## src/rtl/gcbp_pkg.sv

```systemverilog
// Shared constants and helpers for the Gray-code bit-plane capture block.
package gcbp_pkg;

    localparam int WIN_SIZE  = 128;
    localparam int WIN_BITS  = 7;
    localparam int COL_W     = 11;
    localparam int BRAM_LANES = 16;

    localparam logic [1:0] SLOT_NEXT_RST = 2'd0;
    localparam logic [1:0] SLOT_CURR_RST = 2'd1;
    localparam logic [1:0] SLOT_PREV_RST = 2'd2;

    typedef struct packed {
        logic [8:0]            addr;
        logic [WIN_SIZE-1:0]   data;
        logic [BRAM_LANES-1:0] en;
    } bram_wr_t;

    function automatic logic [7:0] gray8(input logic [7:0] l);
        return l ^ (l >> 1);
    endfunction

endpackage

```

## src/rtl/gcbp_slot_rotator.sv

```systemverilog
// Three-slot frame buffer rotation: the slot being written becomes current,
// current becomes previous, and the oldest slot is recycled for writing.
module gcbp_slot_rotator
    import gcbp_pkg::*;
(
    input  logic       i_clk,
    input  logic       i_resetn,
    input  logic       i_rotate,
    output logic [1:0] o_next,
    output logic [1:0] o_curr,
    output logic [1:0] o_prev
);

    always_ff @(posedge i_clk or negedge i_resetn) begin
        if (!i_resetn) begin
            o_next <= SLOT_NEXT_RST;
            o_curr <= SLOT_CURR_RST;
            o_prev <= SLOT_PREV_RST;
        end else if (i_rotate) begin
            o_prev <= o_curr;
            o_curr <= o_next;
            o_next <= o_prev;
        end
    end

endmodule

```

## src/rtl/gcbp.sv

```systemverilog
// Captures one Gray-code bit plane of a 128x128 luma window and emits one
// 128-bit BRAM row write per fully captured window line.
module gcbp
    import gcbp_pkg::*;
#(
    parameter int ROW_START = 0,
    parameter int COL_START = 0,
    parameter int PLANE_BIT = 4
) (
    input  logic         i_clk,
    input  logic         i_resetn,
    input  logic [8:0]   i_luma_data,
    input  logic         i_new_line,
    input  logic         i_luma_data_valid,
    input  logic [8:0]   i_line_cnt,
    input  logic         i_new_frame,
    output logic [8:0]   o_bram_array_write_addr,
    output logic [127:0] o_bram_array_write_data,
    output logic [15:0]  o_bram_array_write_enable,
    output logic [1:0]   o_next_frame_loc,
    output logic [1:0]   o_curr_frame_loc,
    output logic [1:0]   o_prev_frame_loc
);

    localparam logic [11:0] COL_LO   = 12'(COL_START);
    localparam logic [11:0] COL_HI   = 12'(COL_START + WIN_SIZE);
    localparam logic [9:0]  ROW_LO   = 10'(ROW_START);
    localparam logic [9:0]  ROW_HI   = 10'(ROW_START + WIN_SIZE);
    localparam logic [8:0]  ROW_BASE = 9'(ROW_START);

    logic                  line_active;
    logic [COL_W-1:0]      col;
    logic [WIN_BITS-1:0]   cap_cnt;
    logic [WIN_SIZE-1:0]   shreg;
    bram_wr_t              wr;

    logic                  line_start;
    logic [COL_W-1:0]      col_eff;
    logic [COL_W-1:0]      col_inc;
    logic                  col_in_win;
    logic                  row_in_win;
    logic                  capture;
    logic                  last_pix;
    logic [7:0]            gray;
    logic                  pix;
    logic [WIN_BITS-1:0]   cnt_base;
    logic [WIN_SIZE-1:0]   shreg_base;
    logic [WIN_SIZE-1:0]   shreg_nxt;
    logic [WIN_BITS-1:0]   row_off;
    logic                  unused_luma_msb;

    assign unused_luma_msb = i_luma_data[8];

    // A valid sample coinciding with a line/frame start belongs to the new line as column 0.
    always_comb begin
        line_start = i_new_line | i_new_frame;
        col_eff    = line_start ? '0 : col;
        col_inc    = (col_eff == '1) ? col_eff : col_eff + 1'b1;
        col_in_win = ({1'b0, col_eff} >= COL_LO) && ({1'b0, col_eff} < COL_HI);
        row_in_win = ({1'b0, i_line_cnt} >= ROW_LO) && ({1'b0, i_line_cnt} < ROW_HI);
        capture    = i_luma_data_valid && (line_active || line_start) && col_in_win && row_in_win;
        gray       = gray8(i_luma_data[7:0]);
        pix        = gray[PLANE_BIT];
        cnt_base   = line_start ? '0 : cap_cnt;
        shreg_base = line_start ? '0 : shreg;
        shreg_nxt  = {shreg_base[WIN_SIZE-2:0], pix};
        last_pix   = capture && (cnt_base == '1);
        row_off    = WIN_BITS'(i_line_cnt - ROW_BASE);
    end

    always_ff @(posedge i_clk or negedge i_resetn) begin
        if (!i_resetn) begin
            line_active <= 1'b0;
            col         <= '0;
            cap_cnt     <= '0;
            shreg       <= '0;
            wr          <= '0;
        end else begin
            if (line_start)
                line_active <= 1'b1;

            if (i_luma_data_valid)
                col <= col_inc;
            else if (line_start)
                col <= '0;

            wr.en <= '0;
            if (capture) begin
                shreg   <= shreg_nxt;
                cap_cnt <= cnt_base + 1'b1;
                if (last_pix) begin
                    wr.addr <= {o_next_frame_loc, row_off};
                    wr.data <= shreg_nxt;
                    wr.en   <= '1;
                end
            end else if (line_start) begin
                // Discard any partial word from the previous line.
                shreg   <= '0;
                cap_cnt <= '0;
            end
        end
    end

    assign o_bram_array_write_addr   = wr.addr;
    assign o_bram_array_write_data   = wr.data;
    assign o_bram_array_write_enable = wr.en;

    gcbp_slot_rotator u_rot (
        .i_clk    (i_clk),
        .i_resetn (i_resetn),
        .i_rotate (i_new_frame),
        .o_next   (o_next_frame_loc),
        .o_curr   (o_curr_frame_loc),
        .o_prev   (o_prev_frame_loc)
    );

endmodule

```

## config.mk

```make
export PLATFORM = asap7
export DESIGN_NAME = gcbp
export DESIGN_NICKNAME = d
export VERILOG_FILES = /design/src/rtl/gcbp_pkg.sv /design/src/rtl/gcbp_slot_rotator.sv /design/src/rtl/gcbp.sv
export SDC_FILE = /design/constraint.sdc
export NUM_CORES = 1
export LEC_CHECK = 0
export BUFFER_PORTS_ARGS = -buffer_cell BUFx2_ASAP7_75t_R
export CAP_MARGIN = 20
export CORE_MARGIN = 1.5
export CORE_UTILIZATION = 40
export CORNER = WC
export CTS_CLUSTER_SIZE = 12
export DETAILED_ROUTE_END_ITERATION = 16
export GPL_TIMING_DRIVEN = 0
export PLACE_DENSITY = 0.64
export SYNTH_ARGS = -nofsm -noshare
export SYNTH_HDL_FRONTEND = slang
export SYNTH_SLANG_ARGS = --single-unit
```

## constraint.sdc

```tcl
# times in ps, capacitances in fF
create_clock -name i_clk -period 1080 [get_ports i_clk]
set_input_delay 0 -clock i_clk [delete_from_list [all_inputs] [get_ports i_clk]]
set_output_delay 0 -clock i_clk [all_outputs]
set_load 2 [all_outputs]
```

==> results of run 1 <==
[worst max-delay path: cells and delay by family, from the launching register on]
| kind | cells | cell delay [ps] |
|---|---|---|
| buffers and inverters | 4 | 142 |
| and+or+nand+nor | 3 | 229 |
| DFF | 1 | 106 |
| AOI/OAI and AO/OA | 1 | 35 |
[power groups by stage]
stage | Combinational (W) | Clock, W | Sequential [W]
6_report | 0.0000433 | 0.000229 | 0.000150
5_1_grt | 0.0000460 | 0.000241 | 0.000151
4_1_cts | 0.0000431 | 0.000233 | 0.000150
3_5_place_dp | 0.0000410 | 0 | 0.000153
3_3_place_gp | 0.0000384 | 0 | 0.000153
2_1_floorplan | 0.0000286 | 0 | 0.000153
[through the flow]
step	setup WS (ps)	utilization, %	cells	total power (W)	setup TNS [ps]
floorplan	600	-	1643	0.000181	0
global placement	-110	46.6	1985	0.000192	-219
detailed placement	540	47.0	1990	0.000194	0
CTS	531	49.5	2072	0.000427	0
global route	515	49.5	2072	0.000438	0
finish	530	49.5	2072	0.000423	0
[synth_stat cells, types with 3 or more instances]
| cell type | instances |
|---|---|
| DFFASRHQNx1 | 290 |
| INVx1 | 156 |
| NOR2x1 | 137 |
| BUFx2 | 134 |
| AND4x1 | 132 |
| AND3x1 | 131 |
| AOI211x1 | 127 |
| AO21x2 | 100 |
| AO21x1 | 34 |
| OR4x1 | 18 |
| OA21x2 | 16 |
| BUFx12f | 11 |
| NAND2x1 | 10 |
| OR3x1 | 10 |
| BUFx3 | 7 |
| AND2x2 | 6 |
| XNOR2x2 | 6 |
| AOI21x1 | 4 |
| OR2x2 | 4 |
| OR5x1 | 4 |
| OA211x2 | 3 |
[layout make-up]
class | instances | area [µm²] | area share (%)
Clock buffer | 29 | 8.86 | 3.43
Sequential cell | 290 | 110 | 42.6
Clock inverter | 1 | 0.146 | 0.0565
Inverter | 157 | 6.93 | 2.68
Buffer | 152 | 13.3 | 5.14
Tie cell | 290 | 12.7 | 4.91
Timing Repair Buffer | 231 | 18.9 | 7.31
Tap cell | 168 | 4.90 | 1.90
Multi-Input combinational cell | 754 | 82.5 | 32.0
[cells by family after synthesis]
family | synth area share, %
xor+xnor | 0.603
simple gates | 19.9
buf+inv | 9.49
flops | 51.7
compound gates | 18.3
other cells | 0.0206
[metal layers]
| metal | part of all wire [%] | routed length (µm) | track usage (%) | vias to the layer above |
|---|---|---|---|---|
| M1 | - | - | - | 5442 |
| M4 | 8.4 | 389 | 2.02 | 140 |
| M5 | 3.1 | 145 | 1.54 | 0 |
| M7 | 0 | 0 | 0 | - |
| M6 | 0 | 0 | 0 | 0 |
| M3 | 50 | 2310 | 16.6 | 719 |
| M2 | 39 | 1780 | 19.1 | 8263 |
[registers in the layout, summed over array words and instances (netlist names)]
signal                     cells
cap_cnt                        7
shreg                        127
u_rot.o_curr                   2
col                           11
o_bram_array_write_addr        9
o_bram_array_write_enable      1
u_rot.o_next                   2
o_bram_array_write_data      128
line_active                    1
u_rot.o_prev                   2
[how the worst max path moves through the flow]
| stage | from | to | slack [ps] |
|---|---|---|---|
| 2_1_floorplan | cap_cnt[0] | o_bram_array_write_addr[0] | 600 |
| 4_1_cts | cap_cnt[0] | o_bram_array_write_addr[1] | 531 |
| 3_5_place_dp | i_new_line | o_bram_array_write_data[119] | 540 |
| 5_1_grt | cap_cnt[0] | o_bram_array_write_addr[5] | 515 |
| 3_3_place_gp | i_resetn | u_rot.o_curr[0] | -110 |
| 6_report | cap_cnt[0] | o_bram_array_write_addr[5] | 530 |
[timing repair]
action	CTS	global route
endpoints found under the hold margin	197	0
hold buffers	52	0
setup buffers	0	0
==> impl_metrics.csv, run 1 <==
group,metric,value,unit
worst_setup_path,worstPathMaxFanout,10,
floorplan,placementRows,84,
hold_path,hold_class,"input pin to flip-flop",
place,portBuffers,174,
timing,worstMarginPinSlew,150,ps
power,swShare,29.1,%
power,internal_power,0.000297,W
hold_path,hold_start,"i_luma_data_valid",
floorplan,start_util,40.8,%
floorplan,core_area,522,µm²
power,power_density,1640,nW/µm²
routing,vias,14600,
power,pwr-share-comb,10.2,%
worst_setup_path,slowest_stage,"DFFASRHQNx1",
layout,final_common_cell,"BUFx2",
routing,viasPerCell,7.03,
synthesis,yosysTopAreaCell,"DFFASRHQNx1",
routing,drc,0,
routing,routed_wl,4630,µm
routing,dr.first_iter.drc_count,434,
worst_setup_path,crit_arrival,654,ps
synthesis,syn_area,213,µm²
place,place.gp.congestion,0.541,
worst_setup_path,path_class,"flip-flop to flip-flop",
hold_path,min_to,"col[1]",
hold_path,hold_depth,6,
clocking,h-tree-depth,1,
routing,ant_nets,0,
place,dpl_cell_area,245,µm²
global_route,grt_max_degree,70,
clocking,path_clk_slew,18,ps
synthesis,synth-seq-area-share,51.7,%
clocking,clock_sinks,290,
synthesis,synth-async-reset-ratio,100,%
clocking,cts_tree,"built",
worst_setup_path,cpPeakStageDelay,106,ps
clocking,clk_latency,140,ps
global_route,grt_pass1_wl,7190,µm
timing,hold_viol,0,
timing,finalClockSkew,16.1,ps
worst_setup_path,worst_setup_path_start_kind,"flip-flop",
worst_setup_path,r2r_start,"cap_cnt[0]",
routing,dr.pass1.iters,4,
floorplan,die_w,26.1,µm
outcome,status,"finished clean",
layout,fin_nets,1927,
worst_setup_path,reg2reg_slack,530,ps
timing,fin_crit_sh,50.9,%
layout,final_area,258,µm²
timing,drv_slew,0,
clocking,clk_path_buf_depth,3,
synthesis,synth_top_area_share,51.7,%
job,drv_cap,0,
worst_setup_path,endpoint_kind,"flip-flop",
floorplan,die-area,679,µm²
worst_setup_path,ff2ff_path_depth,8,
timing,holdWs,13.9,ps
global_route,overflow,0,
timing,slew_headroom,53.3,%
clocking,cts_root_buf,"BUFx8",
worst_setup_path,crit_chain,"OR5x1 -> BUFx3 -> OR3x2 -> OR3x2 -> BUFx3 -> INVx5 -> OA21x2 -> BUFx2",
power,pwr-share-clk,54.2,%
power,p_leak,2800,nW
synthesis,avgSynthCellArea,0.157,µm²
synthesis,yosysWarnings,1,
synthesis,synth.distinct_cells,31,
synthesis,synth_seq_cells,290,
timing,max_freq,1.82,GHz
power,ir_drop,0.771,mV
layout,final_cell_mix,"358 x BUFx2, 290 x DFFASRHQNx1, 290 x TIEHIx1",
global_route,grt_pass1_vias,13400,
timing,post-route-min-period,550,ps
place,dp_hpwl,3260,µm
timing,finalSetupViolCount,0,
layout,fillers,2615,
worst_setup_path,cp.required,1184,ps
routing,detail_route.wl_per_cell,2.23,µm
global_route,grt.total_usage,8.06,%
synthesis,synth_area_leaders,"DFFASRHQNx1 52%, AOI211x1 10%, AND4x1 6.3%",
timing,grt_setup_unrepaired,"no",
layout,drive_above_1_share,29.2,%
synthesis,ys.flop_type,"DFFASRHQNx1",
synthesis,synthesis.instances,1354,
worst_setup_path,reg2reg_to,"o_bram_array_write_addr[5]",
floorplan,die_h,26.1,µm
floorplan,io_pins,182,
clocking,numCtsBuffers,28,
power,p_sw,0.000123,W
layout,syn2layout_area_growth,21.4,%
power,seqPwrFrac,35.6,%
layout,diodes,0,
Power figures use the tool's default switching activity.
==> run 2, diff against run 1 <==
PLACE_DENSITY = 0.66   (was 0.64)
clock period = 475 ps   (was 1080 ps; I/O delays follow)
==> impl_metrics.csv, run 2 (synthesis results as in run 1) <==
group,metric,value,unit
outcome,status,"finished with violations",
outcome,violations,"setup timing",
clocking,cts_tree,"built",
timing,post-route-min-period,476,ps
layout,largest_reg_flops,128,
routing,viasPerCell,7.06,
floorplan,core_area,522,µm²
layout,drive_above_1_share,30.4,%
layout,fin_nets,1957,
power,pwr-share-comb,10.2,%
power,internal_power,0.000677,W
clocking,clock_sinks,290,
global_route,grt_max_degree,62,
floorplan,die_w,26.1,µm
clocking,h-tree-depth,1,
place,place.gp.congestion,0.545,
timing,finalClockSkew,15.9,ps
worst_setup_path,slowest_stage,"DFFASRHQNx1",
timing,fin_ws,-0.731,ps
place,dp_hpwl,3260,µm
floorplan,start_util,40.8,%
worst_setup_path,reg2reg_slack,-0.7,ps
worst_setup_path,worstPathMaxFanout,8,
layout,final_common_cell,"BUFx2",
global_route,grt_pass1_vias,13700,
routing,detail_route.wl_per_cell,2.27,µm
power,pwr-share-clk,54.3,%
timing,fin_crit_sh,100,%
timing,drv_slew,0,
routing,dr.pass1.iters,4,
worst_setup_path,crit_arrival,595,ps
power,p_leak,2940,nW
worst_setup_path,cpPeakStageDelay,106,ps
routing,ant_nets,0,
timing,finalSetupViolCount,3,
worst_setup_path,worst_setup_path_start_kind,"flip-flop",
timing,holdWs,9.47,ps
clocking,clk_path_buf_depth,3,
layout,final_cell_mix,"349 x BUFx2, 290 x DFFASRHQNx1, 290 x TIEHIx1",
timing,worstMarginPinSlew,244,ps
power,ir_drop,2.24,mV
floorplan,placementRows,84,
routing,dr.first_iter.drc_count,277,
worst_setup_path,worst_path_dominant_cell_family,"simple AND/OR/NAND/NOR gates",
floorplan,die-area,679,µm²
clocking,cts_root_buf,"BUFx8",
worst_setup_path,cp.buffers_inverters,3,
worst_setup_path,path_class,"flip-flop to flip-flop",
clocking,clk_latency,140,ps
timing,hold_viol,0,
power,power_density,3650,nW/µm²
power,total_power,0.000961,W
timing,grt_setup_unrepaired,"yes",
place,portBuffers,174,
hold_path,hold_class,"input pin to flip-flop",
worst_setup_path,endpoint_kind,"flip-flop",
routing,drc,0,
worst_setup_path,cp.required,595,ps
global_route,grt.total_usage,8.19,%
worst_setup_path,crit_chain,"OR4x1 -> OR3x2 -> OR3x2 -> BUFx6f -> BUFx12f -> BUFx12f -> AO21x2",
floorplan,io_pins,182,
clocking,path_clk_slew,19,ps
power,p_sw,0.000281,W
power,seqPwrFrac,35.5,%
layout,fillers,2588,
routing,routed_wl,4780,µm
layout,syn2layout_area_growth,23.7,%
global_route,overflow,0,
job,drv_cap,0,
timing,slew_headroom,23.8,%
timing,max_freq,2.10,GHz
layout,diodes,0,
clocking,numCtsBuffers,28,
global_route,grt_pass1_wl,7330,µm
floorplan,die_h,26.1,µm
power,swShare,29.2,%
routing,vias,14800,
-- run 2: worst paths after layout --
kind | start | to | cells after the start
max | cap_cnt[4] | o_bram_array_write_data[97] | 7
min | i_luma_data_valid | col[1] | 6
max reg2reg | cap_cnt[4] | o_bram_array_write_data[97] | 7
min reg2reg | o_bram_array_write_addr[7] | o_bram_array_write_addr[7] | 1
max in group asynchronous | i_resetn | u_rot.o_curr[0] | 10
min in group asynchronous | i_resetn | shreg[41] | 8
-- run 2: area by class of cell --
class,instances,area (µm²),area share (%)
Timing Repair inverter,1,0.0875,0.0333
Tap cell,168,4.90,1.86
Inverter,157,6.94,2.64
Buffer,149,13.9,5.29
Multi-Input combinational cell,754,82.7,31.4
Sequential cell,290,110,41.8
Clock inverter,1,0.146,0.0554
Clock buffer,29,8.86,3.37
Tie cell,290,12.7,4.82
Timing Repair Buffer,263,22.9,8.71
-- run 2: per-layer routing --
metal  track usage (%)  wire, µm  vias to the layer above
M7                   0         0                        -
M5                1.43       132                        0
M2                19.2      1820                     8446
M4                2.05       416                      147
M1                   -         -                     5501
M6                   0         0                        0
M3                17.2      2410                      755
-- run 2: timing repair --
| action | in CTS | in global routing |
|---|---|---|
| pin swaps | 2 | 4 |
| hold endpoints to repair | 214 | 0 |
| gates cloned | 5 | 7 |
| hold buffers | 53 | 0 |
| setup buffers | 9 | 11 |
| endpoints found under the setup margin | 240 | 257 |
-- run 2: through the flow --
step | util, % | instance area [µm²] | setup slack (ps) | std cells | setup TNS (ps)
5_1_grt | 50.4 | 263 | -5.16 | 2102 | -94.9
2_1_floorplan | - | 225 | 5.02 | 1643 | 0
6_report | 50.4 | 263 | -0.731 | 2102 | -1.31
3_3_place_gp | 46.6 | 243 | -709 | 1985 | -132708
3_5_place_dp | 47.0 | 245 | -56.0 | 1990 | -5343
4_1_cts | 49.9 | 260 | -15.7 | 2086 | -1350
-- run 2: power by group through the flow --
stage               Sequential [W]  Combinational, W  Clock (W)
finish                    0.000341         0.0000976   0.000522
floorplan                 0.000346         0.0000630          0
global route              0.000341          0.000104   0.000551
global placement          0.000348         0.0000848          0
detailed placement        0.000348         0.0000907          0
CTS                       0.000341         0.0000965   0.000532
-- run 2: worst min-delay path, delay by kind of cell --
kind,cells,cell delay [ps]
AO/OA/AOI/OAI,1,32
buffers and inverters,5,138
==> run 3, diff against run 2 <==
PLACE_DENSITY = 0.64   (was 0.66)
SETUP_SLACK_MARGIN = 20.0   (was default)
clock period = 440 ps   (was 475 ps; I/O delays follow)
==> impl_metrics.csv, run 3 (synthesis results as in run 1) <==
group,metric,value,unit
outcome,status,"finished with violations",
outcome,violations,"setup timing",
layout,final_cell_mix,"335 x BUFx2, 290 x DFFASRHQNx1, 290 x TIEHIx1",
floorplan,die_h,26.1,µm
floorplan,placementRows,84,
floorplan,start_util,40.8,%
routing,ant_nets,0,
clocking,cts_tree,"built",
timing,post-route-min-period,492,ps
floorplan,io_pins,182,
clocking,path_clk_slew,19,ps
layout,fin_cells,2103,
timing,finalSetupViolCount,138,
clocking,clock_sinks,290,
timing,max_freq,2.03,GHz
routing,routed_wl,4650,µm
worst_setup_path,r2r_start,"cap_cnt[1]",
worst_setup_path,crit_arrival,590,ps
layout,fillers,2611,
global_route,grt_pass1_vias,13700,
timing,tns,-5577,ps
global_route,grt.total_usage,8.11,%
routing,wl_m3,2340,µm
worst_setup_path,critPathCapture,"o_bram_array_write_addr[6]",
layout,fin_nets,1958,
worst_setup_path,endpoint_kind,"flip-flop",
worst_setup_path,reg2reg_slack,-52,ps
routing,dr.first_iter.drc_count,367,
timing,hold_viol,0,
clocking,numCtsBuffers,28,
worst_setup_path,reg2reg_to,"o_bram_array_write_addr[6]",
layout,ff_latch_area,110,µm²
routing,detail_route.wl_per_cell,2.21,µm
worst_setup_path,worstPathMaxFanout,5,
hold_path,hold_class,"input pin to flip-flop",
layout,finalCoreUtilization,50.6,%
clocking,clk_latency,138,ps
global_route,grt_pass1_wl,7240,µm
clocking,h-tree-depth,1,
timing,finalClockSkew,14.7,ps
worst_setup_path,worst_setup_path_start_kind,"flip-flop",
routing,viasPerCell,7.06,
layout,final_area,264,µm²
layout,final_common_cell,"BUFx2",
layout,drive_above_1_share,30.4,%
routing,dr.pass1.iters,4,
place,dpl_cell_area,245,µm²
routing,route.m4.wl,406,µm
routing,vias,14800,
power,p_leak,2990,nW
timing,fin_ws,-52.3,ps
timing,drv_slew,0,
place,preCtsSetupSlack,-98.1,ps
layout,diodes,0,
power,ir_drop,2.32,mV
clocking,cts_root_buf,"BUFx8",
place,dp_hpwl,3220,µm
place,post-place-cells,1990,
routing,drc,0,
layout,multi_input_area,82.6,µm²
timing,fin_crit_sh,112,%
timing,grt_setup_unrepaired,"yes",
routing,m2_length,1810,µm
worst_setup_path,path_class,"flip-flop to flip-flop",
global_route,overflow,0,
power,power_density,3930,nW/µm²
place,portBuffers,174,
timing,worstMarginPinSlew,154,ps
floorplan,core_area,522,µm²
worst_setup_path,ff2ff_path_depth,8,
floorplan,die_w,26.1,µm
worst_setup_path,cp.required,537,ps
worst_setup_path,crit_path_start,"cap_cnt[1]",
global_route,grt_max_degree,70,
job,drv_cap,0,
place,place.gp.congestion,0.539,
clocking,clk_path_buf_depth,3,
floorplan,die-area,679,µm²
layout,largest_reg_flops,128,
layout,syn2layout_area_growth,24.2,%
timing,slew_headroom,51.9,%
## run 3: worst min path at each step
stage | to | startpoint | cells past startpoint | slack [ps]
after CTS | col[1] | i_luma_data_valid | 6 | 4
after floorplan | u_rot.o_curr[0] | i_resetn | 0 | -43
after detailed placement | o_bram_array_write_data[42] | i_resetn | 2 | 39
after global routing | col[1] | i_luma_data_valid | 6 | 8
after global placement | col[1] | i_luma_data_valid | 2 | 45
final | col[1] | i_luma_data_valid | 6 | 9
## run 3: cell type report
class,instances,share of cell area [%]
Buffer,151,5.79
Clock buffer,29,3.36
Clock inverter,1,0.0552
Inverter,157,2.63
Multi-Input combinational cell,754,31.3
Sequential cell,290,41.6
Tap cell,168,1.86
Tie cell,290,4.80
Timing Repair Buffer,262,8.57
Timing Repair inverter,1,0.0331
## run 3: report_power, final
part           internal [W]  total, W  switching (W)
logic             0.0000368  0.000108      0.0000692
clock network      0.000337  0.000562       0.000225
registers          0.000359  0.000368     0.00000876
## run 3: metrics by stage
stage,power (W),hold slack [ps]
CTS,0.00104,4.16
finish,0.00104,9.29
global placement,0.000467,45.3
detailed placement,0.000473,39.0
global route,0.00108,8.25
floorplan,0.000442,-42.8
## run 3: timing repair
action / 4_1_cts / 5_1_grt
hold endpoints to repair: 213 / 0
hold buffers: 50 / 0
pin swaps: 3 / 9
endpoints found under the setup margin: 269 / 257
gates cloned: 4 / 5
setup buffers: 19 / 6
## run 3: routing by layer
layer / vias to the layer above / share of wire, % / track usage (%)
M1: 5504 / - / -
M7: - / 0 / 0
M6: 0 / 0 / 0
M3: 778 / 50 / 17.1
M2: 8428 / 39 / 19.1
M4: 127 / 8.7 / 2.00
M5: 0 / 2.1 / 1.25
## run 3: critical path, cell delays in order (launching register included)
cell,delay (ps)
DFFASRHQNx1,96
OR5x1,76
BUFx3,35
OR3x2,53
OR3x2,72
BUFx3,40
BUFx12f,30
INVx6,14
OA21x2,30
